`src/rtl/mux_rr_arbiter_pkg.sv`:
```
// mux_rr_arbiter shared definitions:
// FSM encoding, lane count and helpers.
package mux_rr_arbiter_pkg;

   localparam int N    = 8;
   localparam int SELW = 3;
   localparam int CNTW = 8;

   typedef enum logic {
      IDLE = 1'b0,
      BUSY = 1'b1
   } state_t;

   function automatic logic [N-1:0] onehot(
      input logic [SELW-1:0] idx
   );
      logic [N-1:0] v;
      v      = '0;
      v[idx] = 1'b1;
      return v;
   endfunction

endpackage

```
`src/rtl/mux_rr_arbiter_if.sv`:
```
// Request/grant/data bundle between the
// requesting lanes and the arbiter.
interface mux_rr_arbiter_if;
   import mux_rr_arbiter_pkg::*;

   logic [N-1:0]    req;
   logic            done;
   logic [N-1:0]    din;
   logic [N-1:0]    gnt;
   logic [SELW-1:0] sel;
   logic            valid;
   logic            dout;
   logic            timeout;

   modport master (
      output req,
      output done,
      output din,
      input  gnt,
      input  sel,
      input  valid,
      input  dout,
      input  timeout
   );

   modport slave (
      input  req,
      input  done,
      input  din,
      output gnt,
      output sel,
      output valid,
      output dout,
      output timeout
   );

endinterface

```
`src/rtl/mux_rr_arbiter_pick.sv`:
```
// Round-robin picker: first set request
// strictly after ptr, wrapping back to ptr.
module rr_pick
   import mux_rr_arbiter_pkg::*;
(
   input  logic [N-1:0]    req,
   input  logic [SELW-1:0] ptr,
   output logic            found,
   output logic [SELW-1:0] idx
);

   logic [SELW-1:0] cand;

   // scan ptr+1 .. ptr+8 (mod 8); ptr itself is last
   always_comb begin
      found = 1'b0;
      idx   = '0;
      cand  = '0;
      for (int i = 1; i <= N; i++) begin
         cand = ptr + SELW'(i);
         if (!found && req[cand]) begin
            found = 1'b1;
            idx   = cand;
         end
      end
   end

endmodule

```
`src/rtl/mux_rr_arbiter.sv`:
```
// Round-robin owner of a shared 8:1 mux path
// with hold limit and registered grant/select.
module mux_rr_arbiter
   import mux_rr_arbiter_pkg::*;
#(
   parameter int MAX_HOLD = 16
) (
   input  logic             clk,
   input  logic             rst,
   mux_rr_arbiter_if.slave  bus
);

   state_t          state_q;
   state_t          state_d;
   logic [N-1:0]    gnt_q;
   logic [N-1:0]    gnt_d;
   logic [SELW-1:0] sel_q;
   logic [SELW-1:0] sel_d;
   logic [SELW-1:0] ptr_q;
   logic [SELW-1:0] ptr_d;
   logic [CNTW-1:0] cnt_q;
   logic [CNTW-1:0] cnt_d;
   logic            to_q;
   logic            to_d;

   logic            found;
   logic [SELW-1:0] pick;
   logic            owner_req;
   logic            hold_hit;
   logic            release_c;
   logic            dout_c;

   rr_pick u_pick (
      .req   (bus.req),
      .ptr   (ptr_q),
      .found (found),
      .idx   (pick)
   );

   assign owner_req = bus.req[sel_q];
   assign hold_hit  = (cnt_q == CNTW'(MAX_HOLD - 1));
   assign release_c = bus.done | ~owner_req | hold_hit;

   // state and registered outputs; reset lands
   // ptr on the last lane so lane 0 wins first
   always_ff @(posedge clk or posedge rst) begin
      if (rst) begin
         state_q <= IDLE;
         gnt_q   <= '0;
         sel_q   <= '0;
         ptr_q   <= SELW'(N - 1);
         cnt_q   <= '0;
         to_q    <= 1'b0;
      end else begin
         state_q <= state_d;
         gnt_q   <= gnt_d;
         sel_q   <= sel_d;
         ptr_q   <= ptr_d;
         cnt_q   <= cnt_d;
         to_q    <= to_d;
      end
   end

   // next state: grant from IDLE, release from
   // BUSY; timeout only when the counter alone
   // forced the release
   always_comb begin
      state_d = state_q;
      gnt_d   = gnt_q;
      sel_d   = sel_q;
      ptr_d   = ptr_q;
      cnt_d   = cnt_q;
      to_d    = 1'b0;
      unique case (state_q)
         IDLE: begin
            gnt_d = '0;
            sel_d = '0;
            cnt_d = '0;
            if (found) begin
               state_d = BUSY;
               gnt_d   = onehot(pick);
               sel_d   = pick;
               ptr_d   = pick;
            end
         end
         BUSY: begin
            if (release_c) begin
               state_d = IDLE;
               gnt_d   = '0;
               sel_d   = '0;
               cnt_d   = '0;
               to_d    = hold_hit & ~bus.done
                       & owner_req;
            end else if (cnt_q != CNTW'(MAX_HOLD)) begin
               cnt_d = cnt_q + CNTW'(1);
            end
         end
      endcase
   end

   // shared mux path, gated off without a grant
   always_comb begin
      dout_c = 1'b0;
      if (state_q == BUSY) begin
         unique case (sel_q)
            3'd0: dout_c = bus.din[0];
            3'd1: dout_c = bus.din[1];
            3'd2: dout_c = bus.din[2];
            3'd3: dout_c = bus.din[3];
            3'd4: dout_c = bus.din[4];
            3'd5: dout_c = bus.din[5];
            3'd6: dout_c = bus.din[6];
            3'd7: dout_c = bus.din[7];
         endcase
      end
   end

   assign bus.gnt     = gnt_q;
   assign bus.sel     = sel_q;
   assign bus.valid   = (state_q == BUSY);
   assign bus.dout    = dout_c;
   assign bus.timeout = to_q;

endmodule

```
`src/flat_wrapper.sv`:
```
// flat-port wrapper written by rule: the top's interface ports become plain ports
module mux_rr_arbiter_flat import mux_rr_arbiter_pkg::*;
#(
   parameter int MAX_HOLD = 16
)
  (clk, rst, bus_req, bus_done, bus_din, bus_gnt, bus_sel, bus_valid, bus_dout, bus_timeout);
  mux_rr_arbiter_if bus_i ();
  input  logic clk;
  input  logic rst;
  input wire logic [$bits(bus_i.req)-1:0] bus_req;
  input wire logic [$bits(bus_i.done)-1:0] bus_done;
  input wire logic [$bits(bus_i.din)-1:0] bus_din;
  output wire logic [$bits(bus_i.gnt)-1:0] bus_gnt;
  output wire logic [$bits(bus_i.sel)-1:0] bus_sel;
  output wire logic [$bits(bus_i.valid)-1:0] bus_valid;
  output wire logic [$bits(bus_i.dout)-1:0] bus_dout;
  output wire logic [$bits(bus_i.timeout)-1:0] bus_timeout;
  assign bus_i.req = bus_req;
  assign bus_i.done = bus_done;
  assign bus_i.din = bus_din;
  assign bus_gnt = bus_i.gnt;
  assign bus_sel = bus_i.sel;
  assign bus_valid = bus_i.valid;
  assign bus_dout = bus_i.dout;
  assign bus_timeout = bus_i.timeout;
  mux_rr_arbiter #(.MAX_HOLD(MAX_HOLD)) u_core (.clk(clk), .rst(rst), .bus(bus_i));
endmodule
```
`config.mk`:
```
export PLATFORM = asap7
export DESIGN_NAME = mux_rr_arbiter_flat
export DESIGN_NICKNAME = d
export VERILOG_FILES = /design/src/rtl/mux_rr_arbiter_pkg.sv /design/src/rtl/mux_rr_arbiter_if.sv /design/src/rtl/mux_rr_arbiter_pick.sv /design/src/rtl/mux_rr_arbiter.sv /design/src/flat_wrapper.sv
export SDC_FILE = /design/constraint.sdc
export NUM_CORES = 1
export LEC_CHECK = 0
export BUFFER_PORTS_ARGS = -buffer_cell BUFx2_ASAP7_75t_R
export CAP_MARGIN = 30
export CELL_PAD_IN_SITES_DETAIL_PLACEMENT = 2
export CELL_PAD_IN_SITES_GLOBAL_PLACEMENT = 2
export CORE_MARGIN = 1
export CORE_UTILIZATION = 34
export CORNER = TC
export CTS_BUF_LIST = BUFx4_ASAP7_75t_R BUFx8_ASAP7_75t_R
export DETAILED_ROUTE_END_ITERATION = 12
export PLACE_DENSITY = 0.79
export SYNTH_ARGS = -nofsm -noshare
export SYNTH_HDL_FRONTEND = slang
export SYNTH_SLANG_ARGS = --single-unit
```
`constraint.sdc`:
```
# times in ps, capacitances in fF
create_clock -name clk -period 390 [get_ports clk]
set_input_delay 78 -clock clk [delete_from_list [all_inputs] [get_ports clk]]
set_output_delay 78 -clock clk [all_outputs]
set_load 0.5 [all_outputs]
```
### Yosys cells after proc, flatten, opt, wreduce, memory -nomap -nowiden

Cells that the tools add are included.

* register bits: 24
* word-level logic and storage cells: 112

* $add $sub $neg: 8
* magnitude comparators: 11
* equality and inequality tests: 11
* muxes and demuxes: 52
* bitwise operators: 7
* reduce and logical (&&, ||, !) cells: 17

Operators with widths (number)
* 3-bit by 4-bit < comparator with 1-bit output, second input constant: 10
* 8-bit two-way mux: 4
* 8-bit case mux with 2 select lines: 2
* 3-bit two-way mux: 10
* 1-bit binary-select mux with 3-bit select: 9
* 1-bit two-way mux: 23
* 3-bit adder, second input constant: 4
* 3-bit == test, second input constant: 4
* 8-bit by 1-bit adder with 8-bit output, second input constant: 1
* 8-bit by 4-bit == test with 1-bit output, second input constant: 1
* 1-bit logical AND: 8
* 8-bit by 5-bit != test with 1-bit output, second input constant: 1
* 1-bit case mux with 8 select lines: 1
* 1-bit zero test: 7
* 3-bit by 2-bit adder with 3-bit output, second input constant: 2
* 3-bit by 2-bit == test with 1-bit output, second input constant: 2
* 3-bit case mux with 2 select lines: 1
* 3-bit by 1-bit adder with 3-bit output, second input constant: 1
* 1-bit demux with 3-bit select: 1
* 3-bit by 1-bit == test with 1-bit output, second input constant: 1
* 3-bit by 1-bit >= comparator with 1-bit output, second input constant: 1
* 3-bit zero test: 1
* 3-bit != test, second input constant: 1
* 1-bit NOT: 3
* other kinds (5): 7

### Depth between registers and ports, before layout

Gate-level depths: netlist of run 1.

* word-level depth: 31
* mapped depth: 10
* mapped depth without buffers: 9

### Hierarchy

From an unflattened synthesis of run 1, not the netlist that was laid out.

* cells, all modules: 255
* area total of the unflattened synthesis: 33.796 um^2

Modules (own cells, without submodules)
* mux_rr_arbiter: instances 1, cells an instance 130, area an instance 18.808 um^2, sequential area each 9.098 um^2
* rr_pick: instances 1, cells an instance 125, area an instance 14.988 um^2, sequential area each 0.000 um^2

### Worst setup path after synthesis of run 1

No wires, ideal clock.

* path kind: register -> register
* start point: reg u_core.ptr_q[0]
* end point: reg u_core.gnt_q[0], in the netlist u_core.bus.gnt[0]
* library setup time: 26.5 ps
* data arrival time: 365.3 ps
* data required time: 363.5 ps
* slack: -1.8 ps
* cell stages (with the launch flop): 10
* cell sequence: DFFASRHQNx1 > BUFx2 > OA211x2 > OR3x1 > AND4x2 > AND3x1 > OR4x1 > OA31x2 > OR3x1 > OAI22x1

* longest elaborated chain between the ends: 31
* elaborated cells on any way between the ends: 60

Ends and longest elaborated chain
* start, declared: line mux_rr_arbiter.sv:19 `logic [SELW-1:0] ptr_q;`
* start signal, assigned: line mux_rr_arbiter.sv:51 `ptr_q <= SELW'(N - 1);`
* start signal, assigned: line mux_rr_arbiter.sv:58 `ptr_q <= ptr_d;`
* 3-bit by 1-bit adder with 3-bit output: line mux_rr_arbiter_pick.sv:20 `cand = ptr + SELW'(i);`
* 1-bit binary-select mux with 3-bit select: line mux_rr_arbiter_pick.sv:21 `if (!found && req[cand]) begin`
* 1-bit two-way mux (not written as such): line mux_rr_arbiter_pick.sv:21
* 1-bit two-way mux: line mux_rr_arbiter_pick.sv:21
* 1-bit zero test: line mux_rr_arbiter_pick.sv:21
* 1-bit logical AND: line mux_rr_arbiter_pick.sv:21
* 1-bit two-way mux: line mux_rr_arbiter_pick.sv:21
* 1-bit zero test: line mux_rr_arbiter_pick.sv:21
* [... 15 more ...]
* 1-bit logical AND: line mux_rr_arbiter_pick.sv:21
* 3-bit two-way mux: line mux_rr_arbiter_pick.sv:21
* 3-bit by 4-bit < comparator with 1-bit output (not written as such) / 3-bit by 1-bit >= comparator with 1-bit output (equally long branches): line mux_rr_arbiter_pkg.sv:19 `v[idx] = 1'b1;`
* 1-bit logical AND (not written as such): line mux_rr_arbiter_pkg.sv:19
* 1-bit two-way mux (not written as such): line mux_rr_arbiter_pkg.sv:19
* 1-bit demux with 3-bit select: line mux_rr_arbiter_pkg.sv:19
* 8-bit two-way mux *: line mux_rr_arbiter.sv:79 `if (found) begin`
* 8-bit case mux with 2 select lines *: line mux_rr_arbiter.sv:74 `unique case (state_q)`
* end signal, assigned: line mux_rr_arbiter.sv:56 `gnt_q <= gnt_d;`
* end, declared: line mux_rr_arbiter.sv:15 `logic [N-1:0] gnt_q;`

Every way passes the cells marked *; elsewhere a longest branch is shown, timed or not. The select of a mux whose other input is x is not followed.
A chain may end at the register's enable or synchronous reset.

### Worst setup path in the final report of run 1

* start point: reg u_core.ptr_q[1]
* end point: reg u_core.gnt_q[5], in the netlist u_core.bus.gnt[5]

Same word-level chain as after synthesis.

==> results of run 1 <==
Yosys cell counts, types with 5 or more instances:
master       instances
OR2x2                7
OAI21x1              5
AND2x2               9
INVx1               33
AND4x1               7
BUFx2                6
OA211x2             25
AO32x1               7
OR3x1               27
AO21x1              10
XNOR2x2              6
NAND2x1             28
AND3x1              11
DFFASRHQNx1         24
power by group through the flow:
| stage | clock network (µW) | registers [µW] | logic [µW] |
|---|---|---|---|
| 4_1_cts | 38.5 | 96.6 | 727 |
| 6_report | 38.2 | 96.8 | 735 |
| 2_1_floorplan | 0 | 93.2 | 507 |
| 5_1_grt | 41.2 | 98.3 | 768 |
| 3_3_place_gp | 0 | 98.5 | 667 |
| 3_5_place_dp | 0 | 98.6 | 676 |
worst min path at each step:
stage	startpoint	endpoint	slack, ps	depth (start not counted)
global route	u_core.bus.gnt[2]	u_core.bus.gnt[2]	57	1
detailed placement	u_core.bus.gnt[2]	u_core.bus.gnt[2]	58	1
CTS	u_core.bus.gnt[2]	u_core.bus.gnt[2]	56	1
finish	u_core.bus.gnt[2]	u_core.bus.gnt[2]	56	1
floorplan	u_core.bus.gnt[0]	u_core.bus.gnt[0]	55	1
global placement	u_core.bus.gnt[4]	u_core.bus.gnt[4]	57	1
cell families (layout without fill, tap and decap cells):
kind of cell | count (synthesis) | in the layout | synth area share (%)
buffers and inverters | 44 | 115 | 8.27
flip-flops | 24 | 24 | 30.9
other | 1 | 24 | 0.149
AO/OA/AOI/OAI | 63 | 63 | 25.6
XOR/XNOR | 9 | 9 | 4.90
AND/OR/NAND/NOR | 98 | 98 | 30.2
cell type report:
cell class	count	share of cell area, %
sequential	24	23.5
tie	24	2.71
timing repair buffer	76	16.8
tap	68	5.11
clock buffer	3	0.789
clock inverter	1	0.188
multi-input combinational	170	46.9
inverter	35	4.02
registers in the layout (all words and copies together) (netlist names):
signal,count
u_core.bus.gnt,8
u_core.cnt_q,8
u_core.bus.sel,3
u_core.ptr_q,3
u_core.bus.timeout,1
u_core.bus.valid,1
metrics by stage:
stage	setup TNS, ps	std cells	hold slack, ps	cell area, µm²	worst slack, ps
6_report	-40.9	401	55.7	38.8	-7.37
5_1_grt	-138	401	56.8	38.8	-16.7
4_1_cts	-9.54	400	56.1	38.6	-3.40
3_5_place_dp	-35.3	389	57.6	37.2	-7.51
3_3_place_gp	-5.19	389	57.4	37.2	-1.37
2_1_floorplan	0	262	55.3	30.5	0.694
metal layers:
layer,up-vias,routed length [µm],global-route usage (%)
M2,1454,304,17.3
M3,92,404,16.9
M4,8,51,2.09
M5,0,6,0.600
M7,-,0,0
M6,0,0,0
M1,1009,-,-
repair_timing:
action	CTS	global route
setup buffers	6	1
cloned	1	0
resized for setup	10	1
setup endpoints to repair	8	10
pin swaps	15	6
critical path: stages (launching register included):
cell	delay (ps)
DFFASRHQNx1	72
BUFx6f	31
OR2x6	30
XNOR2x2	30
OR3x1	24
AND4x2	44
AND4x1	37
OA22x2	28
OA31x2	31
AND2x4	24
AO32x1	26
==> metrics.md, run 1 <==
| Metric | Value |
|---|---|
| Worst-path maximum fanout | 8 |
| IO Pins | 33 |
| CP Class | flip-flop to flip-flop |
| Hold Crit Class | flip-flop to flip-flop |
| Skew final | 4.07 ps |
| Row count | 34 |
| Worst EP required | 427 ps |
| Share of power burned in the clock network | 4.4% |
| Most frequent cells in the layout | BUFx3 (38), INVx1 (33), BUFx2 (32), OR3x1 (27), NAND2x1 (26) |
| Fill count | 606 |
| Final worst slack | -7.37 ps |
| Top cell type's share of synthesized area | 30.9% |
| Root Buffer | BUFx4 |
| Max Cap Violations | 0 |
| Htree depth | 1 |
| Dpl hpwl | 611 µm |
| Worst reg2reg path depth | 10 |
| Via count | 2563 |
| Placeable Area | 84.8 µm² |
| Worst-Skew Late Latency | 55 ps |
| Fin crit share | 102% |
| Register area | 9.10 µm² |
| Area Growth Syn to Fin | 31.7% |
| Max clock buf depth | 2 |
| Die X-Extent | 11.3 µm |
| Grt ovf | 0 |
| Slew Limit Fails | 0 |
| Post-layout util | 45.8% |
| Warnings from Yosys | 1 |
| Clock-pin transition on the worst setup and hold timing paths | 28 ps |
| Syn Inst Count | 239 |
| Die height | 11.3 µm |
| Post-synth ARST share | 100% |
| Drt via density | 6.39 |
| Cell internal pwr | 492 µW |
| Worst setup SP type | flip-flop |
| Cell Area, Synth | 29.5 µm² |
| Final antenna diode count | 0 |
| Routed wire per std cell | 1.91 µm |
| Crit path launch | u_core.ptr_q[1] |
| Setup crit end | u_core.bus.gnt[5] |
| Vias in the first global route | 2559 |
| Post-Route WL | 766 µm |
| Dominant synthesized flop cell | DFFASRHQNx1 |
| DR pass1 iterations | 4 |
| Worst reg2reg path startpoint | u_core.ptr_q[1] |
| Pin count of the biggest net entering global routing | 19 |
| Worst slew margin | 47.2% |
| Avg Cell Area, Syn | 0.123 µm² |
| Net Switching | 378 µW |
| Sink Count | 24 |
| Status | finished with violations |
| First-pass GRT wire length | 1250 µm |
| Die area | 128 µm² |
| Global Route Usage Sum | 7.64% |
| Shortest period the worst path allows | 397 ps |
| Residual DRC | 0 |
| Hold buffers post-CTS | 0 |
| Final Setup Violations | 8 |
| Post-synth cell types | 34 |
| Pwr dens | 22400 mW/mm² |
| Multi-input logic area | 18.2 µm² |
| Worst R2R End | u_core.bus.gnt[5] |
| Post-synth top area cell | DFFASRHQNx1 |
| Most common cell after layout, fill and taps aside | BUFx3 |
| Fmax | 2.52 GHz |
| Sequential Power Share | 11.1% |
| Synthesized flop and latch total | 24 |
| Routed Antenna Nets | 0 |
| Sw Share | 43.5% |
| Unrepaired setup endpoints after global routing | yes |
| Tot Pwr | 870 µW |
| DR iter-0 viols | 67 |
| Port Buffers | 32 |
| Seq/Total Area, Yosys | 30.9% |
| Worst vdd ir | 4390 µV |
| Leak | 0.0285 µW |
| Gpl congestion | 0.539 |
| Post-layout nets | 353 |
| Final count of hold timing violations | 0 |
| Fraction of layout instances using a drive strength above 1 | 43.8% |
| Starting Density | 34.7% |
| Measured slew at the worst slew-check pin | 169 ps |
| Comb power frac | 84.5% |
| Crit path capture type | flip-flop |
| CTS tree | built |
| Num CTS Buffers | 3 |
| R2R setup slack | -7 ps |
| Critical Path AT | 434 ps |
| Top post-synthesis cells by area | DFFASRHQNx1 (31%), OA211x2 (9.9%), NAND2x1 (8.3%), OR3x1 (8.0%), INVx1 (4.9%) |
| Violated checks | setup timing |
(Power assumes the default switching activity.)
==> inputs of run 2 (changes only) <==
--- a/config.mk
+++ b/config.mk
@@ -15,6 +15,7 @@
 export CTS_BUF_LIST = BUFx4_ASAP7_75t_R BUFx8_ASAP7_75t_R
 export DETAILED_ROUTE_END_ITERATION = 12
 export PLACE_DENSITY = 0.79
+export RECOVER_POWER = 100
 export SYNTH_ARGS = -nofsm -noshare
 export SYNTH_HDL_FRONTEND = slang
 export SYNTH_SLANG_ARGS = --single-unit
==> metrics.md, run 2 (synthesized netlist as in run 1, its figures left out) <==
| Metric | Value |
|---|---|
| M2 wire length | 304 µm |
| IO Pins | 33 |
| CP bufs+invs | 1 |
| Post-layout nets | 353 |
| Post-layout util | 45.7% |
| Die height | 11.3 µm |
| Post-Route WL | 766 µm |
| Max clock buf depth | 2 |
| R2R setup slack | -7 ps |
| Delay-heaviest family, CP | simple AND/OR/NAND/NOR gates |
| Routed Antenna Nets | 0 |
| Drt via density | 6.39 |
| Violated checks | setup timing |
| Row count | 34 |
| Most frequent cells in the layout | BUFx3 (36), BUFx2 (34), INVx1 (33), OR3x1 (27), NAND2x1 (26) |
| Residual DRC | 0 |
| Die X-Extent | 11.3 µm |
| Worst R2R End | u_core.bus.gnt[5] |
| Shortest period the worst path allows | 397 ps |
| Grt ovf | 0 |
| Vias in the first global route | 2559 |
| DP Area | 37.2 µm² |
| Worst slew margin | 47.4% |
| Global Route Usage Sum | 7.64% |
| Clock-pin transition on the worst setup and hold timing paths | 28 ps |
| Slew Limit Fails | 0 |
| Status | finished with violations |
| Worst reg2reg path startpoint | u_core.ptr_q[1] |
| Design Area, Final | 38.8 µm² |
| Fmax | 2.52 GHz |
| Max Cap Violations | 0 |
| Worst-path cell chain | BUFx6f, OR2x6, XNOR2x2, OR3x1, AND4x2, AND4x1, OA22x2, OA31x2, AND2x4, AO32x1 |
| Die area | 128 µm² |
| Tot Pwr | 870 µW |
| Gpl congestion | 0.539 |
| M4 WL | 51 µm |
| Most common cell after layout, fill and taps aside | BUFx3 |
| Measured slew at the worst slew-check pin | 168 ps |
| Hold Path End | u_core.bus.gnt[2] |
| Via count | 2563 |
| Worst path slowest cell | DFFASRHQNx1 |
| Dpl hpwl | 611 µm |
| Worst-Skew Late Latency | 55 ps |
| Port Buffers | 32 |
| DR pass1 iterations | 4 |
| Leak | 0.0284 µW |
| CP Class | flip-flop to flip-flop |
| Crit path capture type | flip-flop |
| Worst EP required | 427 ps |
| Final Setup Violations | 8 |
| Skew final | 4.07 ps |
| Starting Density | 34.7% |
| Unrepaired setup endpoints after global routing | yes |
| Critical Path AT | 434 ps |
| Final count of hold timing violations | 0 |
| Area Growth Syn to Fin | 31.6% |
| Pin count of the biggest net entering global routing | 19 |
| Placeable Area | 84.8 µm² |
| Fin crit share | 102% |
| Final worst slack | -7.37 ps |
| Max stage delay on crit path | 72 ps |
| Worst reg2reg path depth | 10 |
| Worst vdd ir | 4380 µV |
| Worst-path maximum fanout | 8 |
| Hold Crit Class | flip-flop to flip-flop |
| Hold buffers post-CTS | 0 |
| Fraction of layout instances using a drive strength above 1 | 43.8% |
| Wire length on M3 | 404 µm |
| DR iter-0 viols | 67 |
| Sink Count | 24 |
| Hold Startpoint | u_core.bus.gnt[2] |
| Root Buffer | BUFx4 |
| Routed wire per std cell | 1.91 µm |
| Setup TNS | -40.9 ps |
| CTS tree | built |
| First-pass GRT wire length | 1250 µm |
| Htree depth | 1 |
| Final antenna diode count | 0 |
| Worst setup SP type | flip-flop |
| Pwr dens | 22400 mW/mm² |
| Num CTS Buffers | 3 |
| Worst hold path depth | 1 |
## run 2: how the worst max path moves through the flow
stage | start | to | slack [ps] | cells past startpoint
final | u_core.ptr_q[1] | u_core.bus.gnt[5] | -7 | 10
after global routing | u_core.ptr_q[1] | u_core.bus.gnt[1] | -17 | 10
after CTS | u_core.ptr_q[0] | u_core.bus.gnt[5] | -3 | 10
after detailed placement | bus_req[3] | u_core.bus.gnt[3] | -8 | 10
after global placement | u_core.ptr_q[1] | u_core.bus.gnt[0] | -1 | 10
after floorplan | u_core.ptr_q[1] | u_core.bus.gnt[0] | 0.7 | 10
## run 2: layout make-up
cell class                      instances  area [µm²]
Inverter                               35        1.56
Tie cell                               24        1.05
Tap cell                               68        1.98
Clock buffer                            3       0.306
Clock inverter                          1      0.0729
Timing Repair Buffer                   76        6.50
Fill cell                             608        46.0
Sequential cell                        24        9.10
Multi-Input combinational cell        170        18.2
## run 2: per-layer routing
layer	share of wire (%)	global-route usage (%)	up-vias
M3	53	16.9	92
M6	0	0	0
M4	6.7	2.09	8
M1	-	-	1009
M5	0.78	0.600	0
M2	40	17.3	1454
M7	0	0	-
## run 2: through the flow
step	hold slack (ps)	setup WS [ps]	cells
after CTS	56.1	-3.40	400
final	55.7	-7.37	401
after floorplan	55.3	0.694	262
after detailed placement	57.6	-7.51	389
after global routing	56.8	-16.7	401
after global placement	57.4	-1.37	389
## run 2: power breakdown
part           switching [µW]  internal (µW)
Combinational             339            396
Clock                    23.1           15.1
Sequential               16.8           79.9
Total                     378            491
## run 2: timing repair
action / 4_1_cts / 5_1_grt
gates cloned: 1 / 0
pin swaps: 15 / 6
gates resized for setup: 10 / 1
setup buffers: 6 / 1
endpoints found under the setup margin: 8 / 10
==> inputs of run 3 (changes only) <==
--- a/config.mk
+++ b/config.mk
@@ -9,13 +9,16 @@
 export CAP_MARGIN = 30
 export CELL_PAD_IN_SITES_DETAIL_PLACEMENT = 2
 export CELL_PAD_IN_SITES_GLOBAL_PLACEMENT = 2
+export CORE_ASPECT_RATIO = 0.8
 export CORE_MARGIN = 1
 export CORE_UTILIZATION = 34
 export CORNER = TC
 export CTS_BUF_LIST = BUFx4_ASAP7_75t_R BUFx8_ASAP7_75t_R
+export CTS_CLUSTER_DIAMETER = 50
 export DETAILED_ROUTE_END_ITERATION = 12
 export PLACE_DENSITY = 0.79
 export RECOVER_POWER = 100
 export SYNTH_ARGS = -nofsm -noshare
 export SYNTH_HDL_FRONTEND = slang
 export SYNTH_SLANG_ARGS = --single-unit
+export TNS_END_PERCENT = 1
==> metrics.md, run 3 (synthesized netlist as in run 1, its figures left out) <==
| Metric | Value |
|---|---|
| Post-Route WL | 750 µm |
| Sink Count | 24 |
| Post-route insts no fill | 391 |
| Skew final | 2.97 ps |
| Root Buffer | BUFx4 |
| CP Depth | 10 |
| Final antenna diode count | 0 |
| Worst-path maximum fanout | 8 |
| Crit path launch | u_core.ptr_q[1] |
| Htree depth | 1 |
| Setup crit end | u_core.bus.gnt[0] |
| Worst R2R End | u_core.bus.gnt[0] |
| Global Route Usage Sum | 7.27% |
| Max clock buf depth | 2 |
| Worst EP required | 425 ps |
| Status | finished with violations |
| Placeable Area | 84.0 µm² |
| Worst setup SP type | flip-flop |
| Hold Crit Class | input port to asynchronous set/reset pin |
| Post-layout nets | 352 |
| DR iter-0 viols | 60 |
| Area Growth Syn to Fin | 29.7% |
| Routed wire per std cell | 1.92 µm |
| Routed Antenna Nets | 0 |
| Num CTS Buffers | 3 |
| Drt via density | 6.47 |
| Delay-heaviest family, CP | simple AND/OR/NAND/NOR gates |
| Dpl hpwl | 612 µm |
| DR pass1 iterations | 4 |
| Final worst slack | -11.2 ps |
| Most common cell after layout, fill and taps aside | BUFx3 |
| Row count | 30 |
| Worst slew margin | 52.8% |
| Violated checks | setup timing |
| Clock-pin transition on the worst setup and hold timing paths | 24 ps |
| IO Pins | 33 |
| Worst-Skew Late Latency | 53 ps |
| CP Class | flip-flop to flip-flop |
| Critical Path AT | 436 ps |
| Slew Limit Fails | 0 |
| Max stage delay on crit path | 78 ps |
| Leak | 0.0278 µW |
| Vias in the first global route | 2508 |
| First-pass GRT wire length | 1220 µm |
| Dpl cells | 380 |
| Worst vdd ir | 5990 µV |
| Worst-path cell chain | BUFx6f, NAND2x1, OA211x2, OR3x2, AND4x2, AND3x1, OR4x1, OA31x2, OR3x1, OAI22x1 |
| Worst reg2reg path startpoint | u_core.ptr_q[1] |
| Pwr dens | 22100 mW/mm² |
| Residual DRC | 0 |
| Tot Pwr | 845 µW |
| CTS tree | built |
| Port Buffers | 32 |
| CP bufs+invs | 1 |
| Fin crit share | 103% |
| Die X-Extent | 12.4 µm |
| Die area | 128 µm² |
| R2R setup slack | -11 ps |
| Shortest period the worst path allows | 401 ps |
| Final count of hold timing violations | 0 |
| Grt ovf | 0 |
| Fraction of layout instances using a drive strength above 1 | 43.8% |
| Die height | 10.3 µm |
| Pin count of the biggest net entering global routing | 18 |
| Most frequent cells in the layout | BUFx3 (38), BUFx2 (34), INVx1 (33), OR3x1 (27), OA211x2 (25) |
| Hold slack final | 56.5 ps |
| Gpl congestion | 0.525 |
| Via count | 2528 |
| Worst reg2reg path depth | 10 |
| Measured slew at the worst slew-check pin | 151 ps |
| Unrepaired setup endpoints after global routing | yes |
| Max Cap Violations | 0 |
| Starting Density | 35.1% |
| Final Setup Violations | 10 |
| Crit path capture type | flip-flop |
| Fmax | 2.49 GHz |
| Worst path slowest cell | DFFASRHQNx1 |
## run 3: cell count changes in the layout (fill, tap and decap cells not counted), sizes merged
cell	before	now
INV	36	35
BUF	79	78
## run 3: power breakdown
group,internal (µW),switching [µW]
logic,379,330
clock network,14.1,20.1
registers,80.0,21.9
## run 3: metal layers
| layer | vias up | part of all wire [%] | wire, µm | track usage [%] |
|---|---|---|---|---|
| M7 | - | 0 | 0 | 0 |
| M6 | 0 | 0 | 0 | 0 |
| M5 | 0 | 0.80 | 6 | 0.831 |
| M3 | 94 | 47 | 355 | 14.1 |
| M1 | 1006 | - | - | - |
| M2 | 1421 | 44 | 331 | 18.3 |
| M4 | 7 | 7.5 | 56 | 2.13 |
## run 3: area by class of cell
class / count / area, µm²
Sequential cell: 24 / 9.10
Fill cell: 586 / 45.8
Multi-Input combinational cell: 170 / 18.2
Tap cell: 60 / 1.75
Clock buffer: 3 / 0.306
Timing Repair Buffer: 75 / 6.24
Inverter: 35 / 1.56
Tie cell: 24 / 1.05
## run 3: per-stage QoR
stage               setup TNS [ps]  worst slack (ps)  instance area, µm²  util [%]
global route                  -250             -22.9                38.2      45.5
finish                       -80.4             -11.2                38.2      45.5
floorplan                        0             0.694                30.5         -
detailed placement            -105             -13.9                36.8      43.9
CTS                          -66.5             -9.22                38.2      45.5
global placement             -65.6             -13.1                36.8      43.9
## run 3: what timing repair did
action	in CTS	in global routing
setup buffers	5	0
setup endpoints to repair	12	15
hold buffers	0	0
gates resized for setup	9	1
pin swaps	28	5
gates cloned	3	0
## run 3: worst min-delay path by stage
stage	cells after the start	slack, ps	to	startpoint
3_5_place_dp	1	58	u_core.bus.gnt[2]	u_core.bus.gnt[2]
4_1_cts	2	58	u_core.bus.gnt[6]	rst
2_1_floorplan	1	55	u_core.bus.gnt[0]	u_core.bus.gnt[0]
6_report	2	56	u_core.bus.gnt[6]	rst
5_1_grt	1	59	u_core.bus.gnt[0]	u_core.bus.gnt[0]
3_3_place_gp	1	58	u_core.bus.gnt[6]	u_core.bus.gnt[6]
